`config.mk`:
```
export PLATFORM = asap7
export DESIGN_NAME = pipe_skid
export DESIGN_NICKNAME = d
export VERILOG_FILES = /design/src/rtl/pipe_skid_pkg.sv /design/src/rtl/pipe_skid.sv
export SDC_FILE = /design/constraint.sdc
export NUM_CORES = 1
export LEC_CHECK = 0
export ABC_AREA = 1
export CELL_PAD_IN_SITES_DETAIL_PLACEMENT = 0
export CELL_PAD_IN_SITES_GLOBAL_PLACEMENT = 2
export CORE_MARGIN = 1.2
export CORE_UTILIZATION = 45
export CORNER = BC
export CTS_BUF_LIST = BUFx4_ASAP7_75t_R
export CTS_CLUSTER_SIZE = 30
export DETAILED_ROUTE_END_ITERATION = 10
export DONT_BUFFER_PORTS = 1
export GPL_TIMING_DRIVEN = 0
export PLACE_DENSITY_LB_ADDON = 0.1
export REMOVE_ABC_BUFFERS = 1
export SYNTH_ARGS = -nofsm -noshare
export SYNTH_HDL_FRONTEND = slang
export SYNTH_SLANG_ARGS = --single-unit
```
`constraint.sdc`:
```
# times in ps, capacitances in fF
create_clock -name clk -period 240 [get_ports clk]
set_input_delay 48 -clock clk [delete_from_list [all_inputs] [get_ports clk]]
set_output_delay 48 -clock clk [all_outputs]
set_load 2 [all_outputs]
```
`src/rtl/pipe_skid_pkg.sv`:
```
// Shared state encoding and widths for the elastic pipeline slice.
package pipe_pkg;

  typedef enum logic [1:0] {
    SKID_EMPTY = 2'd0,
    SKID_BUSY  = 2'd1,
    SKID_FULL  = 2'd2
  } skid_state_e;

  localparam int OCC_W = 2;

endpackage

```
`src/rtl/pipe_skid.sv`:
```
// Two-entry valid/ready slice (main + skid): beats land on q one cycle after take, 1 beat/cycle.
// Backpressure: ready_out is a pure decode of registered state, so ready_in never reaches it combinationally.
module pipe_skid
  import pipe_pkg::*;
#(
  parameter type T = logic [31:0]
) (
  input  logic             clk,
  input  logic             async_rst_n,
  input  logic             sync_rst_n,
  input  logic             flush,
  input  T                 d,
  input  logic             valid_in,
  output logic             ready_out,
  output T                 q,
  output logic             valid_out,
  input  logic             ready_in,
  output logic [OCC_W-1:0] occupancy
);

  skid_state_e state_q, state_d;
  T            main_q, main_d;
  T            skid_q, skid_d;

  logic take;
  logic drop;

  assign take = valid_in && ready_out;
  assign drop = valid_out && ready_in;

  always_comb begin
    state_d = state_q;
    main_d  = main_q;
    skid_d  = skid_q;
    unique case (state_q)
      SKID_EMPTY: begin
        if (take) begin
          state_d = SKID_BUSY;
          main_d  = d;
        end
      end
      SKID_BUSY: begin
        if (take && drop) begin
          main_d = d;
        end else if (take) begin
          state_d = SKID_FULL;
          skid_d  = d;
        end else if (drop) begin
          // main keeps its stale payload; only valid_out falls
          state_d = SKID_EMPTY;
        end
      end
      SKID_FULL: begin
        if (ready_in) begin
          state_d = SKID_BUSY;
          main_d  = skid_q;
        end
      end
      default: state_d = SKID_EMPTY;
    endcase
    if (!sync_rst_n || flush) begin
      state_d = SKID_EMPTY;
      main_d  = '0;
      skid_d  = '0;
    end
  end

  always_ff @(posedge clk or negedge async_rst_n) begin
    if (!async_rst_n) begin
      state_q <= SKID_EMPTY;
      main_q  <= '0;
      skid_q  <= '0;
    end else begin
      state_q <= state_d;
      main_q  <= main_d;
      skid_q  <= skid_d;
    end
  end

  // Illegal encodings present as EMPTY on the outputs as well.
  always_comb begin
    valid_out = 1'b0;
    ready_out = 1'b1;
    occupancy = '0;
    unique case (state_q)
      SKID_BUSY: begin
        valid_out = 1'b1;
        occupancy = OCC_W'(1);
      end
      SKID_FULL: begin
        valid_out = 1'b1;
        ready_out = 1'b0;
        occupancy = OCC_W'(2);
      end
      default: ;
    endcase
  end

  assign q = main_q;

endmodule

```
### After elaboration in Yosys (flattened, before gate mapping)

Index checks and enable logic that the tools add are counted.

* register bits: 66
* input port bits: 38

* equality and inequality tests: 8
* mux-type cells: 18
* reduce and logical (&&, ||, !) cells: 13

Operators with widths (count)
* $mux W32: 7
* $pmux W32 S3: 1
* $mux W2: 6
* $ne A3 B3 Y1 const B: 4
* $reduce_and A4 Y1: 2
* $pmux W2 S3: 1
* $ne A4 B4 Y1 const B: 1
* $pmux W2 S2: 1
* $reduce_bool A2 Y1: 2
* $reduce_bool A4 Y1: 1
* $logic_and A1 B1 Y1: 3
* $reduce_and A3 Y1: 1
* $eq A2 B1 Y1 const B: 1
* $eq A2 B2 Y1 const B: 1
* $logic_not A2 Y1: 1
* $mux W1: 2
* $ne A2 B1 Y1 const B: 1
* $reduce_or A2 Y1: 1
* $logic_not A1 Y1: 1
* $logic_or A1 B1 Y1: 1

### Longest topological paths before layout

Gate-level depths: netlist of the first run.

* depth after elaboration: 9
* gate-level depth with buffers: 9

### Least setup slack after synthesis of the first run

Ideal clock, no wire load.

* path kind: input to register
* from: in ready_in
* to: reg main_q (netlist bit q[0])
* data arrival time: 168.2 ps
* setup slack: 56.9 ps
* stages: 9
* cells stage by stage: BUFx3 INVx3 NAND2x2 NAND2x2 AND2x4 BUFx6f BUFx3 OAI21x1 NAND2x2

* word-level cells in the longest chain between the ends: 4
* elaborated cells on any way between the ends: 5
* classes of those cells: 2 x eq/ne; 3 x reduce/logical

Ends and longest elaborated chain
* start, declared: line pipe_skid.sv:17 `input logic ready_in,`
* $logic_and A1 B1 Y1: line pipe_skid.sv:29 `assign drop = valid_out && ready_in;`
* $logic_and A1 B1 Y1: line pipe_skid.sv:43 `if (take && drop) begin`
* $ne A3 B3 Y1 (no source line)
* $reduce_and A4 Y1 (no source line) (*)
* end signal, assigned: line pipe_skid.sv:75 `main_q <= main_d;`
* end, declared: line pipe_skid.sv:22 `T main_q, main_d;`

Every way passes the cells marked *; elsewhere a longest branch is shown, timed or not.
A chain may end at the register's enable or synchronous reset.

### Worst setup path after layout of the first run

* from: reg state_q[0]
* to: reg main_q (netlist bit q[9])

* word-level cells in the longest chain between the ends: 7
* elaborated cells on any way between the ends: 16
* classes of those cells: 5 x eq/ne; 4 x mux; 7 x reduce/logical

Ends and longest elaborated chain
* start, declared: line pipe_skid.sv:21 `skid_state_e state_q, state_d;`
* start signal, assigned: line pipe_skid.sv:74 `state_q <= state_d;`
* $eq A2 B2 Y1 or $eq A2 B1 Y1 (tied branches): line pipe_skid.sv:35, pipe_skid.sv:85
* $reduce_or A2 Y1 (no source line)
* $mux W1: line pipe_skid.sv:85 `unique case (state_q)`
* $logic_and A1 B1 Y1: line pipe_skid.sv:29
* $logic_and A1 B1 Y1: line pipe_skid.sv:43
* $ne A3 B3 Y1 (no source line)
* $reduce_and A4 Y1 (no source line)

Parallel ways exist; a longest one is shown, timed or not.

==> impl_metrics.toml, run 1 <==
[sta]
rsz0062_at_grt = "false"
report.final.setup_viol = 0
period_needed_ps = 229
worst-slew-pin-transition_ps = 229
worst_slack_ps = 11.1
worst_slew_slack_as_a_fraction_of_its_limit = 0.284
timing.final.max_slew_violations = 0
finalHoldViolations = 0
skew_ps = 2.17
min_period_over_period = 0.954
achievable-frequency_mhz = 4370

[routing]
dr_total_vias = 4783
drc = 0
drt_first_pass_iters = 3
route.m4.wl_um = 141
detailroute.wirelength.m3_um = 739
wirelength_m2_um = 699
finalWirelength_um = 1650
drt_iter0_markers = 69
post_drt_wl_per_cell_um = 2.33
route.detailed.vias_per_inst = 6.76
route.antenna.remaining_nets = 0

[placement]
globalplace.congestion = 0.509
post_dp_cell_area_um2 = 90.8
dp_hpwl_um = 1060
portBuffers = 0
post-place-ws_ps = -167
place.detailed.instances = 668

[floorplanning]
design.die.area_um2 = 261
fp.coreArea_um2 = 184
io_pins = 74
rows = 50
die_w_um = 16.2
floorplan.initialDensity = 0.462
die_y_um = 16.2

[pwr]
netSwitchingFraction = 0.417
power_per_cell_area_mw_per_mm2 = 8090
power.internal_mw = 0.447
power.share.clock = 0.368
combPwrFrac = 0.287
power.net_switching_mw = 0.320
ir_drop_mv = 2.37
power.total_mw = 0.768
p_leak_nw = 56.4
power_frac_seq = 0.345

[layout]
area_growth_syn_to_layout_pct = 11.5
finish.net_count = 641
stdcell_area_um2 = 94.9
post_route_cells_drive_above_1_share = 0.324
utilization = 0.515
stdcell_count = 708
n_antenna_cell = 0

[synth]
syn-cell-area_um2 = 85.2
synth_area_per_cell_um2 = 0.160
synth_async_sr_flop_share = 1.00
flip_flop_cell_with_the_highest_count_after_synthesis = "DFFASRHQNx1_ASAP7_75t_R"
synthesis.instances = 531
yosysWarnings = 1
post_synth_num_cell_types = 25
synth_seq_cells = 66
synth_seq_area_share = 0.294

[grt]
number_of_global_route_vias_before_repair = 4682
global_route_m2_utilization = 0.203
grt_overflow = 0
groute.layer.m3.usage = 0.143
grt_pass1_wl_um = 2650
grt_busiest_layer = "M2"
global_route.usage.m4 = 0.0226
grt_max_degree = 67
global_route_usage_sum = 0.0806

[clocking]
clock_path_buffers = 2
worst_skew_pair_later_pin_latency_ps = 46
tritoncts = "done"
tritoncts.num_buffers = 9
path_clk_slew_ps = 18
cts.sinks = 66
clock_tree.htree_level_count = 3
clock-root-buffer = "BUFx4_ASAP7_75t_R"

[critical_path]
cp-end-kind = "flip-flop"
cpMostUsedCell = "BUFx12f_ASAP7_75t_R"
criticalPathCategory = "reg -> reg"
critical_path_cell_list = "BUFx12f, CKINVDCx16, BUFx3, NAND3x2, OAI21x1, BUFx12, BUFx12f, BUFx12f, NAND3x2, NAND2x2"
critical-path-top-delay-family = "buffers and inverters"
setup.worst_path.start_class = "flip-flop"
worst_ep_arrival_time_ps = 263
cp_max_fo = 11
cp_num_buf_inv = 6
cp_slowest_cell = "DFFASRHQNx1_ASAP7_75t_R"
critical_path.max_stage_delay_ps = 55
worstPathRequired_ps = 274

[run]
maxCapViolations = 0

[status]
status = "finished clean"

[hold_path]
holdCritPathClass = "in -> reg"
-- registers in the layout, indices dropped and copies added, names as in the netlist --
register and cells:
skid_q 32, q 32, state_q 2
-- area by class of cell --
cell class,count,area [um2]
Timing Repair Buffer,41,7.19
Clock buffer,12,1.22
Clock inverter,4,0.248
Fill cell,908,89.5
Multi-Input combinational cell,313,50.2
Sequential cell,66,25.0
Timing Repair inverter,1,0.117
Tap cell,100,2.92
Tie cell,66,2.89
Inverter,105,5.18
-- layer usage --
layer  part of all wire  vias to the layer above
M1                    -                     1730
M2                 0.42                     2794
M3                 0.45                      212
M4                0.085                       47
M5                0.044                        0
M6                    0                        0
M7                    0                        -
-- path summary, 6_finish.rpt --
kind	slack, ps	start	cells after the start	to
max	11	state_q[0]	10	q[9]
min	6	d[0]	3	skid_q[0]
max reg2reg	11	state_q[0]	10	q[9]
min reg2reg	51	q[16]	3	q[16]
max in group asynchronous	151	async_rst_n	1	q[21]
min in group asynchronous	50	async_rst_n	1	q[28]
-- power by group through the flow --
stage / clock [mW] / combinational [mW] / sequential (mW)
floorplan: 0 / 0.161 / 0.280
global placement: 0 / 0.179 / 0.283
detailed placement: 0 / 0.199 / 0.275
CTS: 0.287 / 0.222 / 0.264
global route: 0.302 / 0.232 / 0.265
finish: 0.283 / 0.220 / 0.265
-- cell usage after synthesis (3+ instances only) --
cell type	number	area [um2]
BUFx3_ASAP7_75t_R	5	0.437
BUFx12f_ASAP7_75t_R	6	1.57
NOR2x1_ASAP7_75t_R	3	0.262
OR4x1_ASAP7_75t_R	32	3.27
INVx1_ASAP7_75t_R	101	4.42
AOI21x1_ASAP7_75t_R	33	3.85
DFFASRHQNx1_ASAP7_75t_R	66	25.0
NAND2x2_ASAP7_75t_R	65	9.48
NAND2x1_ASAP7_75t_R	9	0.787
BUFx5_ASAP7_75t_R	3	0.350
NAND3x1_ASAP7_75t_R	37	5.93
OAI21x1_ASAP7_75t_R	66	7.70
BUFx6f_ASAP7_75t_R	9	1.31
NAND3x2_ASAP7_75t_R	61	17.8
BUFx2_ASAP7_75t_R	24	1.75
-- tightest hold or removal path: cells and delay by family --
kind / cells / cell delay, ps
and+or+nand+nor: 2 / 15
buffers and inverters: 1 / 3
-- cell families after synthesis --
kind of cell,count (synthesis),synth area share
AND/OR/NAND/NOR,211,0.448
other,1,0.000514
buffers and inverters,152,0.120
AO/OA/AOI/OAI,101,0.138
flip-flops,66,0.294
-- through the flow --
step	hold slack (ps)	TNS (ps)
3_5_place_dp	33.3	-8399
6_report	6.46	0
4_1_cts	4.64	0
2_1_floorplan	31.1	-24573
3_3_place_gp	34.8	-34164
5_1_grt	3.90	0
-- cells in the final DEF, fill, tap and decap left out, drive strengths merged --
cell type	n
NAND2	74
CKINVDC	1
AOI21	33
BUF	53
NOR3	1
TIEHI	66
OAI21	66
NAND3	99
DFFASRHQN	66
OA21	1
OR4	32
OA211	1
NOR2	5
AND2	1
INV	109
-- what timing repair did --
item / in CTS / in global routing
setup buffers: 16 / 5
endpoints found under the hold margin: 66 / 0
cloned: 2 / 1
endpoints found under the setup margin: 70 / 11
resized for setup: 14 / 2
hold buffers: 1 / 0
pin swaps: 5 / 2
Power figures use the tool's default switching activity.
==> run 2: changes to the inputs <==
==> constraint.sdc (replaced) <==
# times in ps, capacitances in fF
create_clock -name clk -period 216 [get_ports clk]
set_input_delay 43.2 -clock clk [delete_from_list [all_inputs] [get_ports clk]]
set_output_delay 43.2 -clock clk [all_outputs]
set_load 2 [all_outputs]
==> run 2 against run 1 <==
The run now ends with negative setup slack unresolved. Via count grew 0.96%. Final area grew 1.6%. Hold slack worse by 4.2 ps. Critical path depth is 1 lower. Sequential share of layout area fell by 0.43 points. Fmax is 5.8% higher. Die area stayed put. Utilization up 0.85 points. Non-clock buffer count increased by 4. Critical path type unchanged. Largest power group unchanged.
==> impl_metrics.toml, run 2 (synthesis results as in run 1) <==
[sta]
achievable-frequency_mhz = 4620
worst_slew_slack_as_a_fraction_of_its_limit = 0.295
rsz0062_at_grt = "true"
worst-slew-pin-transition_ps = 225
worst_slack_ps = -0.322
min_period_over_period = 1.00
worst_hold_slack_ps = 2.25
skew_ps = 2.25
report.final.setup_viol = 3
finalHoldViolations = 0
period_needed_ps = 216
timing.final.max_slew_violations = 0

[clocking]
tritoncts = "done"
clock-root-buffer = "BUFx4_ASAP7_75t_R"
clock_tree.htree_level_count = 3
tritoncts.num_buffers = 9
path_clk_slew_ps = 16
cts.sinks = 66
worst_skew_pair_later_pin_latency_ps = 46
clock_path_buffers = 2

[pwr]
power.internal_mw = 0.502
power.share.clock = 0.365
power.net_switching_mw = 0.358
combPwrFrac = 0.293
power_frac_seq = 0.342
power_per_cell_area_mw_per_mm2 = 8920
p_leak_nw = 58.4
ir_drop_mv = 2.66
netSwitchingFraction = 0.416

[routing]
drc = 0
wirelength_m2_um = 710
route.m4.wl_um = 129
route.detailed.vias_per_inst = 6.77
dr_total_vias = 4829
finalWirelength_um = 1670
post_drt_wl_per_cell_um = 2.35
drt_first_pass_iters = 3
drt_iter0_markers = 68
detailroute.wirelength.m3_um = 761
route.antenna.remaining_nets = 0

[status]
failed_checks = "negative setup slack"
status = "finished with violations"

[floorplanning]
io_pins = 74
design.die.area_um2 = 261
die_w_um = 16.2
floorplan.initialDensity = 0.462
die_y_um = 16.2
fp.coreArea_um2 = 184
rows = 50

[grt]
number_of_global_route_vias_before_repair = 4702
global_route_usage_sum = 0.0811
grt_pass1_wl_um = 2660
grt_max_degree = 67
grt_overflow = 0

[critical_path]
worst_r2r_startpoint = "state_q[1]"
critical-path-top-delay-family = "buffers and inverters"
worst_ep_arrival_time_ps = 250
cp_slowest_cell = "DFFASRHQNx1_ASAP7_75t_R"
critical_path.max_stage_delay_ps = 47
cpMostUsedCell = "NAND2x2_ASAP7_75t_R"
worstPathRequired_ps = 250
startpoint = "state_q[1]"
cp_num_buf_inv = 4
setup.worst_path.start_class = "flip-flop"
r2r_slack_ps = -0.3
criticalPathCategory = "reg -> reg"
cp-end-kind = "flip-flop"
critical_path_cell_list = "BUFx3, BUFx16f, NAND2x2, NOR2x2, AOI21x1, BUFx6f, BUFx12f, OAI21x1, NAND2x2"
cp_max_fo = 16

[layout]
commonest_cells_after_routing_fill_and_taps_aside = "99 x INVx1_ASAP7_75t_R, 67 x NAND2x2_ASAP7_75t_R, 66 x OAI21x1_ASAP7_75t_R, 66 x DFFASRHQNx1_ASAP7_75t_R, 66 x TIEHIx1_ASAP7_75t_R"
finish.net_count = 646
area_growth_syn_to_layout_pct = 13.3
post_route_cells_drive_above_1_share = 0.333
layout_commonest_cell = "INVx1_ASAP7_75t_R"
stdcell_count = 713
n_antenna_cell = 0

[placement]
globalplace.congestion = 0.509
place.detailed.instances = 668
dp_hpwl_um = 1060
portBuffers = 0
post-place-ws_ps = -191

[hold_path]
worst_hold_startpoint = "ready_in"
holdCritPathClass = "in -> reg"

[run]
maxCapViolations = 0
## run 2: changes by cell type in the layout (fill, tap and decap cells not counted), sizes merged
| cell | previous run | this run |
|---|---|---|
| BUF | 53 | 57 |
| CKINVDC | 1 | 2 |
## run 2: worst paths after layout
check | cells after the start | to
setup reg to reg | 9 | q[20]
setup / recovery | 9 | q[20]
hold reg to reg | 3 | q[16]
hold / removal | 2 | skid_q[21]
max in group asynchronous | 1 | q[21]
min in group asynchronous | 1 | q[28]
## run 2: power by group through the flow
stage	Sequential [mW]	Clock (mW)	Combinational, mW
floorplan	0.311	0	0.179
global placement	0.314	0	0.199
detailed placement	0.306	0	0.221
CTS	0.294	0.319	0.254
global route	0.294	0.336	0.265
finish	0.294	0.314	0.252
## run 2: area by class of cell
| cell class | count | area [um2] |
|---|---|---|
| Fill cell | 905 | 87.9 |
| Inverter | 105 | 5.48 |
| Tap cell | 100 | 2.92 |
| Clock inverter | 4 | 0.248 |
| Multi-Input combinational cell | 313 | 50.4 |
| Timing Repair Buffer | 45 | 8.11 |
| Sequential cell | 66 | 25.0 |
| Timing Repair inverter | 2 | 0.233 |
| Clock buffer | 12 | 1.22 |
| Tie cell | 66 | 2.89 |
## run 2: through the flow
stage	instance area [um2]	setup TNS, ps	util	power [mW]
2_1_floorplan	82.6	-26075	-	0.490
5_1_grt	96.5	-97.0	0.523	0.895
4_1_cts	95.7	-6.31	0.519	0.867
6_report	96.5	-0.615	0.523	0.860
3_5_place_dp	90.8	-10060	0.492	0.527
3_3_place_gp	85.5	-35667	0.464	0.513
## run 2: metal layers
layer	vias to the layer above	share of wire	global-route usage
M4	49	0.077	0.0258
M6	0	0	0
M7	-	0	0
M2	2840	0.42	0.203
M5	0	0.042	0.0254
M1	1739	-	-
M3	201	0.46	0.145
## run 2: repair_timing
item / CTS / global route
cloned: 2 / 2
resized for setup: 25 / 7
setup buffers: 21 / 2
hold buffers: 2 / 2
pin swaps: 8 / 4
endpoints found under the setup margin: 70 / 65
hold endpoints to repair: 67 / 2
==> run 3: changes to the inputs <==
==> constraint.sdc (replaced) <==
# times in ps, capacitances in fF
create_clock -name clk -period 255 [get_ports clk]
set_input_delay 51 -clock clk [delete_from_list [all_inputs] [get_ports clk]]
set_output_delay 51 -clock clk [all_outputs]
set_load 2 [all_outputs]
==> run 3 against run 2 <==
The flow now finishes without violations. Routed wire length shrank 2.3%. Non-clock buffer count down 5. Hold slack improved by 7.7 ps. Critical path type unchanged.
==> impl_metrics.toml, run 3 (synthesis results as in run 1) <==
[sta]
achievable-frequency_mhz = 4080
report.final.setup_viol = 0
worst-slew-pin-transition_ps = 228
finalHoldViolations = 0
timing.final.max_slew_violations = 0
worst_slew_slack_as_a_fraction_of_its_limit = 0.288
rsz0062_at_grt = "false"
min_period_over_period = 0.962
skew_ps = 1.77
period_needed_ps = 245

[clocking]
path_clk_slew_ps = 18
tritoncts.num_buffers = 9
clock_path_buffers = 2
clock_tree.htree_level_count = 3
clock-root-buffer = "BUFx4_ASAP7_75t_R"
cts.sinks = 66
tritoncts = "done"
worst_skew_pair_later_pin_latency_ps = 46

[routing]
dr_total_vias = 4800
finalWirelength_um = 1630
route.antenna.remaining_nets = 0
detailroute.wirelength.m3_um = 733
post_drt_wl_per_cell_um = 2.31
drt_iter0_markers = 64
wirelength_m2_um = 692
drt_first_pass_iters = 3
route.m4.wl_um = 131
route.detailed.vias_per_inst = 6.79
drc = 0

[floorplanning]
io_pins = 74
design.die.area_um2 = 261
fp.coreArea_um2 = 184
die_y_um = 16.2
floorplan.initialDensity = 0.462
die_w_um = 16.2
rows = 50

[layout]
finish.net_count = 640
post_route_cells_drive_above_1_share = 0.323
area_growth_syn_to_layout_pct = 11.4
commonest_cells_after_routing_fill_and_taps_aside = "99 x INVx1_ASAP7_75t_R, 66 x NAND2x2_ASAP7_75t_R, 66 x OAI21x1_ASAP7_75t_R, 66 x DFFASRHQNx1_ASAP7_75t_R, 66 x TIEHIx1_ASAP7_75t_R"
layout_commonest_cell = "INVx1_ASAP7_75t_R"
n_antenna_cell = 0
utilization = 0.514

[pwr]
power_per_cell_area_mw_per_mm2 = 7630
netSwitchingFraction = 0.416
power.net_switching_mw = 0.301
power_frac_seq = 0.344
ir_drop_mv = 2.24
power.share.clock = 0.367
power.internal_mw = 0.423
combPwrFrac = 0.289
p_leak_nw = 56.0
power.total_mw = 0.723

[critical_path]
cp-end-kind = "flip-flop"
cell_count_of_the_worst_reg_to_reg_path = 9
cp_max_fo = 33
startpoint = "state_q[1]"
r2r-end = "q[2]"
worstPathRequired_ps = 288
setup.worst_path.start_class = "flip-flop"
worst_r2r_startpoint = "state_q[1]"
criticalPathCategory = "reg -> reg"
worst_ep_arrival_time_ps = 279
endpoint_of_the_most_critical_setup_path = "q[2]"
r2r_slack_ps = 10

[placement]
dp_hpwl_um = 1060
globalplace.congestion = 0.509
portBuffers = 0

[status]
status = "finished clean"

[hold_path]
holdCritPathClass = "in -> reg"

[grt]
grt_overflow = 0
number_of_global_route_vias_before_repair = 4647
grt_max_degree = 67
global_route_usage_sum = 0.0801
grt_pass1_wl_um = 2630

[run]
maxCapViolations = 0
[run 3: cell types whose count changed in the layout (fill, tap and decap cells not counted), sizes merged]
cell and delta:
BUF -5, CKINVDC -1
[run 3: worst max-delay path, cell delays in order (launching register included)]
cell and delay [ps]:
DFFASRHQNx1_ASAP7_75t_R 52, BUFx12_ASAP7_75t_R 27, INVx6_ASAP7_75t_R 27, NAND2x2_ASAP7_75t_R 21
NAND2x2_ASAP7_75t_R 11, NAND2x2_ASAP7_75t_R 14, BUFx16f_ASAP7_75t_R 19, BUFx16f_ASAP7_75t_R 20
NAND3x2_ASAP7_75t_R 11, NAND2x2_ASAP7_75t_R 8
[run 3: what timing repair did]
item	in CTS	in global routing
endpoints found under the setup margin	70	9
pin swaps	6	1
gates cloned	2	0
hold endpoints to repair	66	0
resized for setup	10	2
setup buffers	12	8
hold buffers	1	0
[run 3: worst min path at each step]
stage / start / end / slack (ps) / cells after the start
after floorplan: async_rst_n / q[0] / 34 / 0
after global placement: async_rst_n / q[27] / 38 / 0
after detailed placement: async_rst_n / q[27] / 36 / 0
after CTS: d[0] / skid_q[0] / 8 / 3
after global routing: d[0] / skid_q[0] / 7 / 3
final: d[0] / skid_q[0] / 10 / 3
[run 3: layer usage]
layer	track usage	vias to the layer above	share of wire
M3	0.142	226	0.45
M5	0.0286	0	0.047
M1	-	1728	-
M4	0.0226	55	0.080
M6	0	0	0
M2	0.201	2791	0.42
M7	0	-	0
[run 3: power groups by stage]
stage / Clock [mW] / Sequential (mW) / Combinational (mW)
2_1_floorplan: 0 / 0.264 / 0.151
4_1_cts: 0.270 / 0.249 / 0.206
3_5_place_dp: 0 / 0.259 / 0.187
6_report: 0.265 / 0.249 / 0.209
3_3_place_gp: 0 / 0.266 / 0.169
5_1_grt: 0.283 / 0.249 / 0.221
[run 3: per-stage QoR]
step	cell area [um2]	std cells	hold WS, ps	setup slack [ps]	setup TNS [ps]
6_report	94.8	707	10.0	9.77	0
5_1_grt	94.8	707	7.33	2.68	0
4_1_cts	94.1	699	7.64	5.76	0
3_5_place_dp	90.8	668	36.3	-152	-7361
3_3_place_gp	85.5	649	37.8	-589	-33225
2_1_floorplan	82.6	549	34.1	-425	-23634
[run 3: layout make-up]
type | count | area (um2)
Multi-Input combinational cell | 313 | 50.2
Tie cell | 66 | 2.89
Timing Repair inverter | 1 | 0.117
Clock buffer | 12 | 1.22
Timing Repair Buffer | 40 | 7.13
Sequential cell | 66 | 25.0
Fill cell | 914 | 89.6
Clock inverter | 4 | 0.248
Inverter | 105 | 5.15
Tap cell | 100 | 2.92
